$ cat config.mk
export PLATFORM = asap7
export DESIGN_NAME = rram_serial_rw
export DESIGN_NICKNAME = d
export VERILOG_FILES = /design/src/rtl/rram_serial_rw.sv
export SDC_FILE = /design/constraint.sdc
export NUM_CORES = 1
export LEC_CHECK = 0
export BUFFER_PORTS_ARGS = -buffer_cell BUFx3_ASAP7_75t_R
export CORE_ASPECT_RATIO = 0.75
export CORE_MARGIN = 0.5
export CORE_UTILIZATION = 38
export CORNER = WC
export DETAILED_ROUTE_END_ITERATION = 8
export PLACE_DENSITY_LB_ADDON = 0.3
export SLEW_MARGIN = 10
export SYNTH_ARGS = -nofsm -noshare
export SYNTH_HDL_FRONTEND = slang
export SYNTH_SLANG_ARGS = --single-unit
$ cat constraint.sdc
# times in ps, capacitances in fF
create_clock -name clk -period 1301 [get_ports clk]
set_input_delay 65.05 -clock clk [delete_from_list [all_inputs] [get_ports clk]]
set_output_delay 65.05 -clock clk [all_outputs]
set_load 0.5 [all_outputs]
$ cat src/rtl/rram_serial_rw.sv
// rram_serial_rw: bit-serial read/write/forming engine between the cache word and an RRAM array port.
// LSB beat first; outputs decode only registered state, so requests never reach the pads combinationally.
module rram_serial_rw #(
    parameter int DATA_W      = 32,
    parameter int LANES       = 1,
    parameter int ADDR_W      = 5,
    parameter int FORM_CYCLES = 4
) (
    input  logic              clk,
    input  logic              rst,
    input  logic              CE,
    input  logic              re,
    input  logic              we,
    input  logic              forming,
    input  logic [ADDR_W-1:0] cache_add,
    input  logic [DATA_W-1:0] data_register,
    output logic [DATA_W-1:0] data_cache,
    output logic              busy,
    output logic              done,
    output logic              rram_ce,
    output logic              rram_re,
    output logic              rram_we,
    output logic [ADDR_W-1:0] rram_addr,
    input  logic [LANES-1:0]  rram_data_in,
    output logic [LANES-1:0]  rram_data_out,
    output logic              rram_data_oe
);
    localparam int BEATS = DATA_W / LANES;
    localparam int BW = BEATS > 1 ? $clog2(BEATS) : 1;
    localparam int CW = FORM_CYCLES > 1 ? $clog2(FORM_CYCLES) : 1;
    localparam logic [BW-1:0] LAST_BEAT = BW'(BEATS - 1);
    localparam logic [CW-1:0] LAST_CYC = CW'(FORM_CYCLES - 1);

    typedef enum logic [2:0] {IDLE, READ, WRITE, FORM, DONE} state_t;

    state_t            state_q, state_d;
    logic [BW-1:0]     beat_q, beat_d;
    logic [CW-1:0]     cyc_q, cyc_d;
    logic [ADDR_W-1:0] addr_q, addr_d;
    logic [DATA_W-1:0] word_q, word_d, cache_q, cache_d;
    logic              req, last;
    int                lo;

    // word_q holds the write data and doubles as the read assembly register
    always_comb begin
        state_d = state_q;
        beat_d  = beat_q;
        cyc_d   = cyc_q;
        addr_d  = addr_q;
        word_d  = word_q;
        cache_d = cache_q;
        req     = !CE && (forming || we || re);
        last    = beat_q == LAST_BEAT;
        lo      = int'(beat_q) * LANES;
        if (state_q == IDLE || state_q == DONE) begin
            state_d = !req ? IDLE : forming ? FORM : we ? WRITE : READ;
            if (req) begin
                addr_d = cache_add;
                word_d = data_register;
                beat_d = '0;
                cyc_d  = '0;
            end
        end else if (CE) begin
            state_d = IDLE;
        end else if (state_q == READ) begin
            word_d[lo +: LANES] = rram_data_in;
            beat_d = beat_q + BW'(1);
            if (last) begin
                cache_d = word_d;
                state_d = DONE;
            end
        end else if (state_q == WRITE) begin
            beat_d  = beat_q + BW'(1);
            state_d = last ? DONE : WRITE;
        end else begin
            cyc_d = cyc_q + CW'(1);
            if (cyc_q == LAST_CYC) begin
                cyc_d   = '0;
                beat_d  = beat_q + BW'(1);
                state_d = last ? DONE : FORM;
            end
        end
    end

    always_ff @(posedge clk) begin
        if (rst) begin
            state_q <= IDLE;
            beat_q  <= '0;
            cyc_q   <= '0;
            addr_q  <= '0;
            word_q  <= '0;
            cache_q <= '0;
        end else begin
            state_q <= state_d;
            beat_q  <= beat_d;
            cyc_q   <= cyc_d;
            addr_q  <= addr_d;
            word_q  <= word_d;
            cache_q <= cache_d;
        end
    end

    assign busy          = state_q == READ || state_q == WRITE || state_q == FORM;
    assign done          = state_q == DONE;
    assign rram_ce       = !busy;
    assign rram_re       = state_q == READ;
    assign rram_we       = state_q == WRITE || state_q == FORM;
    assign rram_data_oe  = rram_we;
    assign rram_addr     = addr_q;
    assign data_cache    = cache_q;
    assign rram_data_out = state_q == FORM ? '1 : state_q == WRITE ? word_q[lo +: LANES] : '0;
endmodule

# Yosys cells after proc, flatten, opt, wreduce, memory -nomap -nowiden

Index checks and enable logic that the tools add are counted.
Widths: inputs -> output; s select.

Flip-flop bits (word level): 79
Input port bits: 44
Output and inout bits: 44

Add/sub/neg operators: 2
$lt $le $gt $ge: 2
Equality and inequality tests: 11
Shifts and indexed selects: 1
Multiplexer cells: 32
Bitwise logic cells: 2
Reduce and logical (&&, ||, !) cells: 20

Operators by type and width:

| cell                | number |
|---|---|
| $mux 32             | 4 |
| $bwmux 32           | 1 |
| $shiftx 32x6->1     | 1 |
| $mux 5              | 6 |
| $mux 3              | 8 |
| $mux 2              | 9 |
| $reduce_and 4->1    | 2 |
| $eq 3x2->1 const B  | 2 |
| $logic_or 1x1->1    | 6 |
| $lt 5x6->1 const B  | 1 |
| $reduce_and 3->1    | 2 |
| $add 5x1->5 const B | 1 |
| $demux 1 s5         | 1 |
| $eq 5x5->1 const B  | 1 |
| $ge 5x1->1 const B  | 1 |
| $reduce_bool 5->1   | 1 |
| $ne 2x1->1 const B  | 2 |
| $ne 2x2->1 const B  | 2 |
| $ne 4x2->1 const B  | 1 |
| $reduce_and 2->1    | 2 |
| $reduce_bool 4->1   | 1 |
| $eq 3x1->1 const B  | 1 |
| $eq 3x3->1 const B  | 1 |
| $logic_not 3->1     | 1 |
| 7 further kinds     | 12 |

# Depth between registers and ports, before layout

Gate-level depths: netlist of run 1.

Word-level depth: 8
Mapped depth: 8
Mapped depth without buffers: 6

# Worst setup path after synthesis of run 1

Ideal clock, no wire load.

Path kind: register to output
Start: register beat_q[1]
End: output rram_data_out
Arrival: 406.2 ps
Slack: 829.8 ps
Stages on the path, launching flop included: 8
Cells stage by stage: DFFHQNx1 BUFx3 BUFx2 NAND2x1 OA211x2 OA211x2 OR5x1 OA31x2

Longest elaborated chain between the ends: 3

Ends and longest elaborated chain:

| element                | line | RTL |
|---|---|---|
| start, declared        | 37   | `logic [BW-1:0] beat_q, beat_d;` |
| start signal, assigned | 95   | `beat_q <= beat_d;` |
| $shiftx 32x6->1        | 111  | `assign rram_data_out = state_q == FORM ? '1 : state_q == WRITE ? word_q[lo +: LANES] : '0;` |
| $mux 1 (2 in series)   | 111  |  |
| end, declared          | 25   | `output logic [LANES-1:0] rram_data_out,` |

No other way between the ends.

# Worst setup path in the final report of run 1

Start: register beat_q[0]
End: output rram_data_out

The elaborated chain is that of the path after synthesis.

==> results.cfg, run 1 <==
[global_routing]
grt_max_degree = 65
grt_usage_pct = 8.67
grt_overflow_total = 0
grt_pass1_vias = 5364
grt_pass1_wl_um = 2580

[clock_tree]
ctsHoldBuffers = 1
root_buffer = BUFx4
cts_tree = built
post_cts_resized = 0
cts_num_sinks = 79
postCtsSetupBuffers = 0
h-tree-depth = 3
clock_latency_ps = 95
clock_path_buffers = 2
cts_buffers = 9
cts.clk_slew.worst_paths_ps = 37

[place]
placement.cell_area_um2 = 76.1
dp_hpwl_um = 1120
gp_congestion = 0.559
post-place-ws_ps = 618
dp_cells = 734
portBuffers = 87

[sta]
grt_setup_unrepaired = false
setup_violations = 0
finClkSkew_ps = 5.80
final_max_slew_viol_count = 0
tightest_slew_ps = 254
post-route-min-period_ps = 801
hold_viol = 0
fin_ws_ps = 500
fmax_ghz = 1.25
timing.hold.ws_ps = 10.0
fin_crit_sh_pct = 61.6
fin_tns_setup_ps = 0
relSlewSlack_pct = 20.7

[synth]
avgSynthCellArea_um2 = 0.113
syn_nets = 711
synthesis.area_um2 = 75.4
ys_seq_area_share_pct = 30.6
synth_cell_type_count = 29
yosys_warnings = 1
ys_seq_elements = 79
syn_inst = 667

[run_status]
status = completed

[final_layout]
num_antenna_cells = 0
mostFrequentLayoutCell = BUFx3
final_cell_mix = BUFx3 (87), INVx1 (84), DFFHQNx1 (78)
final_core_util_pct = 39.7
finalNonFillerCells = 751
area_growth_pct = 3.60
finalInstanceArea_um2 = 78.1
fin_nets = 700
drive_gt1_share_pct = 38.6
fill_cells = 1040

[routing]
drt_pass1_iterations = 5
vias = 5773
drc = 0
drt_first_iter_violations = 176
routedWlPerCell_um = 2.16
vias_per_cell = 7.69
routed_wl_um = 1620
drtAntennaViolNets = 0

[power_and_ir_drop]
vdd.ir_drop.worst_uv = 528
leakage_nw = 1080
power_mw = 0.150
power.density_nw_per_um2 = 1920

[setup_path]
crit_fanout = 24
cp-start-kind = flip-flop
criticalPathCategory = flip-flop to output port
cp.arrival_ps = 736
cp.required_ps = 1236
cp-end-kind = output port

[worst_hold_path]
hold_class = input port to flip-flop

[die]
die_h_um = 13.2
start_util_pct = 38.3
die_w_um = 17.3
core_um2 = 197
dieArea_um2 = 228
io_pins = 88
num_rows = 45

[run]
maxCapViolCount = 0
cell families after synthesis:
logic type | count (synthesis) | synth area share (%)
and+or+nand+nor | 233 | 28.2
adders and majority gates | 1 | 0.174
DFF | 79 | 30.6
AOI/OAI and AO/OA | 153 | 22.9
buffers and inverters | 201 | 18.2
worst max-delay path: stages (launching register included):
cell	delay, ps
DFFHQNx1	189
INVx1	144
OA211x2	108
OA211x2	50
OR5x1	78
OA31x2	40
BUFx3	27
cell type report:
cell class                 instances  area (um2)  area share, %
clock buffer                      12        1.63           2.09
clock inverter                     4       0.292          0.373
inverter                          85        3.73           4.78
multi-input combinational        387        38.6           49.4
sequential                        79        23.1           29.5
tap                               90        2.62           3.36
timing repair buffer              94        8.16           10.5
path summary, 6_finish.rpt:
path	from	end	slack, ps	depth (start not counted)
worst max-delay path	beat_q[0]$_SDFFE_PP0P_	rram_data_out	500	6
worst min-delay path	rst	cyc_q[1]$_SDFFE_PP0P_	10	3
worst max register to register	state_q[0]$_SDFFE_PP0P_	word_q[6]$_SDFFE_PP0P_	633	6
worst min register to register	word_q[31]$_SDFFE_PP0P_	word_q[31]$_SDFFE_PP0P_	98	3
registers in the layout, summed over array words and instances, names as in the netlist:
name        flops
data_cache     32
word_q         32
beat_q          5
rram_addr       5
state_q         3
cyc_q           2
power by group:
group	leakage, nW	switching (mW)	internal [mW]
Sequential	206	0.00392	0.0637
Combinational	838	0.0193	0.0223
Clock	34.2	0.0202	0.0199
Total	1080	0.0434	0.106
synthesized netlist by cell type, drive strengths merged:
cell | instances | area [um2]
OR4 | 7 | 0.714
OAI21 | 6 | 0.700
INV | 85 | 3.72
NAND2 | 58 | 5.07
NOR2 | 16 | 1.40
AO221 | 8 | 1.17
AND5 | 2 | 0.233
OA211 | 49 | 5.72
NAND3 | 2 | 0.321
DFFHQN | 79 | 23.0
AO32 | 35 | 4.08
AO21 | 30 | 2.62
AND4 | 11 | 1.12
OA221 | 1 | 0.233
MAJ | 1 | 0.131
AND3 | 25 | 2.30
OR3 | 32 | 2.80
AOI21 | 11 | 1.28
OR2 | 49 | 4.29
OR5 | 9 | 1.05
BUF | 116 | 10.0
AND2 | 22 | 1.92
OA21 | 12 | 1.22
OA31 | 1 | 0.219
layer usage:
layer  vias to the layer above  wire length (um)  GRT usage (%)
M5                           3                34           1.86
M1                        2201                 -              -
M6                           0                 1              0
M2                        3076               704           22.0
M4                          63               158           2.89
M7                           -                 0              0
M3                         430               722           15.6
No activity file was read; power rests on OpenSTA's default activity.
==> inputs of run 2 (changes only) <==
==> constraint.sdc (replaced) <==
# times in ps, capacitances in fF
create_clock -name clk -period 785 [get_ports clk]
set_input_delay 39.25 -clock clk [delete_from_list [all_inputs] [get_ports clk]]
set_output_delay 39.25 -clock clk [all_outputs]
set_load 0.5 [all_outputs]
==> results.cfg, run 2 (synthesized netlist as in run 1, its figures left out) <==
[setup_path]
reg2reg_from = beat_q[1]$_SDFFE_PP0P_
slowest_delay_ps = 200
cp-end-kind = output port
crit_slowest_cell = DFFHQNx2
path_delay_family = flip-flops
crit_fanout = 40
critPathBufInv = 2
startpoint = beat_q[1]$_SDFFE_PP0P_
cp.arrival_ps = 635
criticalPathCategory = flip-flop to output port
cp.required_ps = 746
cp-start-kind = flip-flop
cp_cell_sequence = BUFx2 > NAND2x1 > OA211x2 > OA21x2 > OR5x1 > OA31x2 > BUFx3

[power_and_ir_drop]
internal-power_mw = 0.183
power.density_nw_per_um2 = 3240
leakage_nw = 1090
p_switching_mw = 0.0716
seq_power_share_pct = 43.5
combPwrFrac_pct = 27.7
p_sw_share_pct = 28.0
clkPwrFrac_pct = 28.8
power_mw = 0.256
vdd.ir_drop.worst_uv = 1110

[clock_tree]
root_buffer = BUFx4
ctsHoldBuffers = 2
cts_tree = built
h-tree-depth = 3
cts_num_sinks = 79
postCtsSetupBuffers = 0
post_cts_resized = 0
clock_path_buffers = 2
clock_latency_ps = 94
cts.clk_slew.worst_paths_ps = 40
cts_buffers = 9

[place]
portBuffers = 87
dp_hpwl_um = 1150
gp_congestion = 0.579

[die]
io_pins = 88
start_util_pct = 38.3
die_h_um = 13.2
num_rows = 45
dieArea_um2 = 228
core_um2 = 197
die_w_um = 17.3

[sta]
grt_setup_unrepaired = false
fin_crit_sh_pct = 85.9
fmax_ghz = 1.48
tightest_slew_ps = 256
relSlewSlack_pct = 19.9
timing.hold.ws_ps = 8.09
post-route-min-period_ps = 674
hold_viol = 0
fin_tns_setup_ps = 0
finClkSkew_ps = 5.91
final_max_slew_viol_count = 0
setup_violations = 0

[final_layout]
fin_nets = 707
mostFrequentLayoutCell = BUFx3
area_growth_pct = 4.66
final_cell_mix = BUFx3 (87), INVx1 (84), DFFHQNx1 (78)
num_antenna_cells = 0
drive_gt1_share_pct = 39.2

[routing]
drt_first_iter_violations = 134
drt_pass1_iterations = 4
vias_per_cell = 7.38
drc = 0
drtAntennaViolNets = 0
routedWlPerCell_um = 2.11
vias = 5594
routed_wl_um = 1600

[worst_hold_path]
hold_class = input port to flip-flop
hp-start = data_register[22]

[global_routing]
grt_pass1_vias = 5191
grt_max_degree = 65
grt_pass1_wl_um = 2540
grt_overflow_total = 0
grt_usage_pct = 8.59

[run]
maxCapViolCount = 0

[run_status]
status = completed
run 2: worst paths after layout:
kind / endpoint / slack (ps) / depth (start not counted)
max: rram_data_out / 111 / 7
min: word_q[22]$_SDFFE_PP0P_ / 8 / 3
max reg2reg: data_cache[30]$_SDFFE_PP0P_ / 193 / 5
min reg2reg: word_q[31]$_SDFFE_PP0P_ / 95 / 3
run 2: routing by layer:
layer / GRT usage [%] / vias to the layer above / routed length [um]
M6: 0 / 0 / 0
M7: 0 / - / 0
M4: 2.60 / 57 / 147
M5: 1.79 / 0 / 34
M3: 15.4 / 339 / 711
M2: 22.2 / 2983 / 709
M1: - / 2215 / -
run 2: final cells by class:
class                      instances  area, um2
inverter                          85       3.73
clock buffer                      14       2.04
multi-input combinational        387       38.6
timing repair buffer             101       8.68
clock inverter                     2      0.175
fill                            1017        118
tap                               90       2.62
sequential                        79       23.1
run 2: worst min-delay path, stage by stage:
cell,delay (ps)
BUFx3,21
OR2x2,34
AO32x1,35
run 2: stage by stage:
stage	worst slack (ps)	util [%]	instance area [um2]	cells
3_5_place_dp	223	38.9	76.5	739
3_3_place_gp	230	38.9	76.5	739
5_1_grt	96.3	40.1	78.9	758
2_1_floorplan	332	-	75.4	667
6_report	111	40.1	78.9	758
4_1_cts	114	40.1	78.8	757
run 2: power by group through the flow:
stage	clock network (mW)	logic (mW)	registers, mW
2_1_floorplan	0	0.0651	0.114
3_3_place_gp	0	0.0699	0.115
3_5_place_dp	0	0.0706	0.115
4_1_cts	0.0745	0.0711	0.111
5_1_grt	0.0773	0.0750	0.112
6_report	0.0736	0.0710	0.111
==> inputs of run 3 (changes only) <==
--- a/config.mk
+++ b/config.mk
@@ -6,9 +6,11 @@
 export NUM_CORES = 1
 export LEC_CHECK = 0
 export BUFFER_PORTS_ARGS = -buffer_cell BUFx3_ASAP7_75t_R
+export CELL_PAD_IN_SITES_DETAIL_PLACEMENT = 1
+export CELL_PAD_IN_SITES_GLOBAL_PLACEMENT = 2
 export CORE_ASPECT_RATIO = 0.75
 export CORE_MARGIN = 0.5
-export CORE_UTILIZATION = 38
+export CORE_UTILIZATION = 36
 export CORNER = WC
 export DETAILED_ROUTE_END_ITERATION = 8
 export PLACE_DENSITY_LB_ADDON = 0.3
==> results.cfg, run 3 (synthesized netlist as in run 1, its figures left out) <==
[routing]
routed_wl_um = 1700
routedWlPerCell_um = 2.22
top_layer = M5
wl_m2_um = 806
drc = 0
drtAntennaViolNets = 0
m4_length_um = 92
vias_per_cell = 7.30
wl_m3_um = 763
drt_pass1_iterations = 4
vias = 5604
drt_first_iter_violations = 105

[sta]
finClkSkew_ps = 7.19
fin_crit_sh_pct = 83.6
fin_ws_ps = 128
relSlewSlack_pct = 29.3
setup_violations = 0
final_max_slew_viol_count = 0
post-route-min-period_ps = 657
grt_setup_unrepaired = false
tightest_slew_ps = 226
hold_viol = 0
fmax_ghz = 1.52
fin_tns_setup_ps = 0

[final_layout]
drive_gt1_share_pct = 39.9
mostFrequentLayoutCell = BUFx3
area_growth_pct = 4.64
final_cell_mix = BUFx3 (89), INVx1 (84), DFFHQNx1 (78)
num_antenna_cells = 0
final_core_util_pct = 38.2
fill_cells = 1334
fin_nets = 715

[power_and_ir_drop]
clkPwrFrac_pct = 23.9
internal-power_mw = 0.165
power.density_nw_per_um2 = 3050
leakage_nw = 1090
p_switching_mw = 0.0750
p_sw_share_pct = 31.2
seq_power_share_pct = 46.2
vdd.ir_drop.worst_uv = 1080
power_mw = 0.241
combPwrFrac_pct = 30.0

[die]
dieArea_um2 = 240
die_h_um = 13.5
die_w_um = 17.7
io_pins = 88
core_um2 = 207
start_util_pct = 36.5
num_rows = 46

[setup_path]
crit_slowest_cell = DFFHQNx1
reg2reg_depth = 4
cp-end-kind = output port
cp_cell_sequence = INVx1 > AND3x1 > AO32x1 > OR5x1 > OA31x2 > BUFx3
crit_fanout = 12
criticalPathCategory = flip-flop to output port
cp.required_ps = 746
cp.arrival_ps = 617
rr_endpoint = word_q[21]$_SDFFE_PP0P_
cp-start-kind = flip-flop
reg2reg_slack_ps = 188
slowest_delay_ps = 142
reg2reg_from = state_q[0]$_SDFFE_PP0P_

[clock_tree]
root_buffer = BUFx4
cts_num_sinks = 79
h-tree-depth = 3
cts_tree = built
clock_path_buffers = 2
cts_buffers = 9
clock_latency_ps = 96
post_cts_resized = 0
cts.clk_slew.worst_paths_ps = 42

[global_routing]
grt_max_degree = 48
grt_pass1_vias = 5414
grt_usage_pct = 8.77
grt_overflow_total = 0
grt_pass1_wl_um = 2660

[run]
maxCapViolCount = 0

[worst_hold_path]
worstHoldEndpoint = word_q[17]$_SDFFE_PP0P_
min_path_cells = 3
hp-start = data_register[17]
hold_class = input port to flip-flop

[run_status]
status = completed

[place]
post-place-ws_ps = 197
dp_hpwl_um = 1200
portBuffers = 87
gp_congestion = 0.552
==> run 3: changes by cell type in the layout (fill, tap and decap cells not counted), sizes merged <==
cell / delta
BUF: +4
INV: +4
==> run 3: per-stage QoR <==
step	cells	instance area (um2)	hold WS, ps
floorplan	667	75.4	67.4
global placement	740	76.4	70.8
detailed placement	740	76.4	72.9
CTS	759	78.2	1.11
global route	768	78.9	0.0809
finish	768	78.9	6.57
==> run 3: cell type report <==
type / count / area, um2 / area share [%]
Clock buffer: 10 / 1.04 / 1.31
Clock inverter: 6 / 0.539 / 0.684
Inverter: 85 / 3.73 / 4.73
Multi-Input combinational cell: 387 / 38.6 / 48.9
Sequential cell: 79 / 23.1 / 29.2
Tap cell: 92 / 2.68 / 3.40
Timing Repair Buffer: 109 / 9.24 / 11.7
==> run 3: worst max-delay path by stage <==
stage / start / end / slack [ps] / depth (start not counted)
after floorplan: beat_q[4]$_SDFFE_PP0P_ / data_cache[31]$_SDFFE_PP0P_ / 332 / 8
after global placement: state_q[0]$_SDFFE_PP0P_ / word_q[17]$_SDFFE_PP0P_ / 215 / 4
after detailed placement: state_q[0]$_SDFFE_PP0P_ / word_q[15]$_SDFFE_PP0P_ / 197 / 4
after CTS: beat_q[1]$_SDFFE_PP0P_ / rram_data_out / 126 / 7
after global routing: beat_q[1]$_SDFFE_PP0P_ / rram_data_out / 104 / 7
final: beat_q[3]$_SDFFE_PP0P_ / rram_data_out / 128 / 6
==> run 3: repair_timing <==
item                      CTS  global route
hold endpoints to repair    3             9
hold buffers                3             9
setup buffers               0             0
==> run 3: routing by layer <==
metal / up-vias / GRT usage [%]
M1: 2231 / -
M2: 3060 / 22.0
M3: 249 / 16.2
M4: 64 / 2.28
M5: 0 / 2.15
M6: 0 / 0
M7: - / 0
==> run 3: critical path, delay by kind of cell (launching register included) <==
kind / cells / cell delay, ps
simple gates: 2 / 155
buf+inv: 2 / 120
flops: 1 / 142
compound gates: 2 / 102
==> run 3: power groups by stage <==
stage / Sequential, mW / Clock (mW) / Combinational (mW)
after CTS: 0.111 / 0.0589 / 0.0718
final: 0.111 / 0.0574 / 0.0721
after global routing: 0.112 / 0.0620 / 0.0765
after floorplan: 0.114 / 0 / 0.0651
after global placement: 0.115 / 0 / 0.0704
after detailed placement: 0.115 / 0 / 0.0713
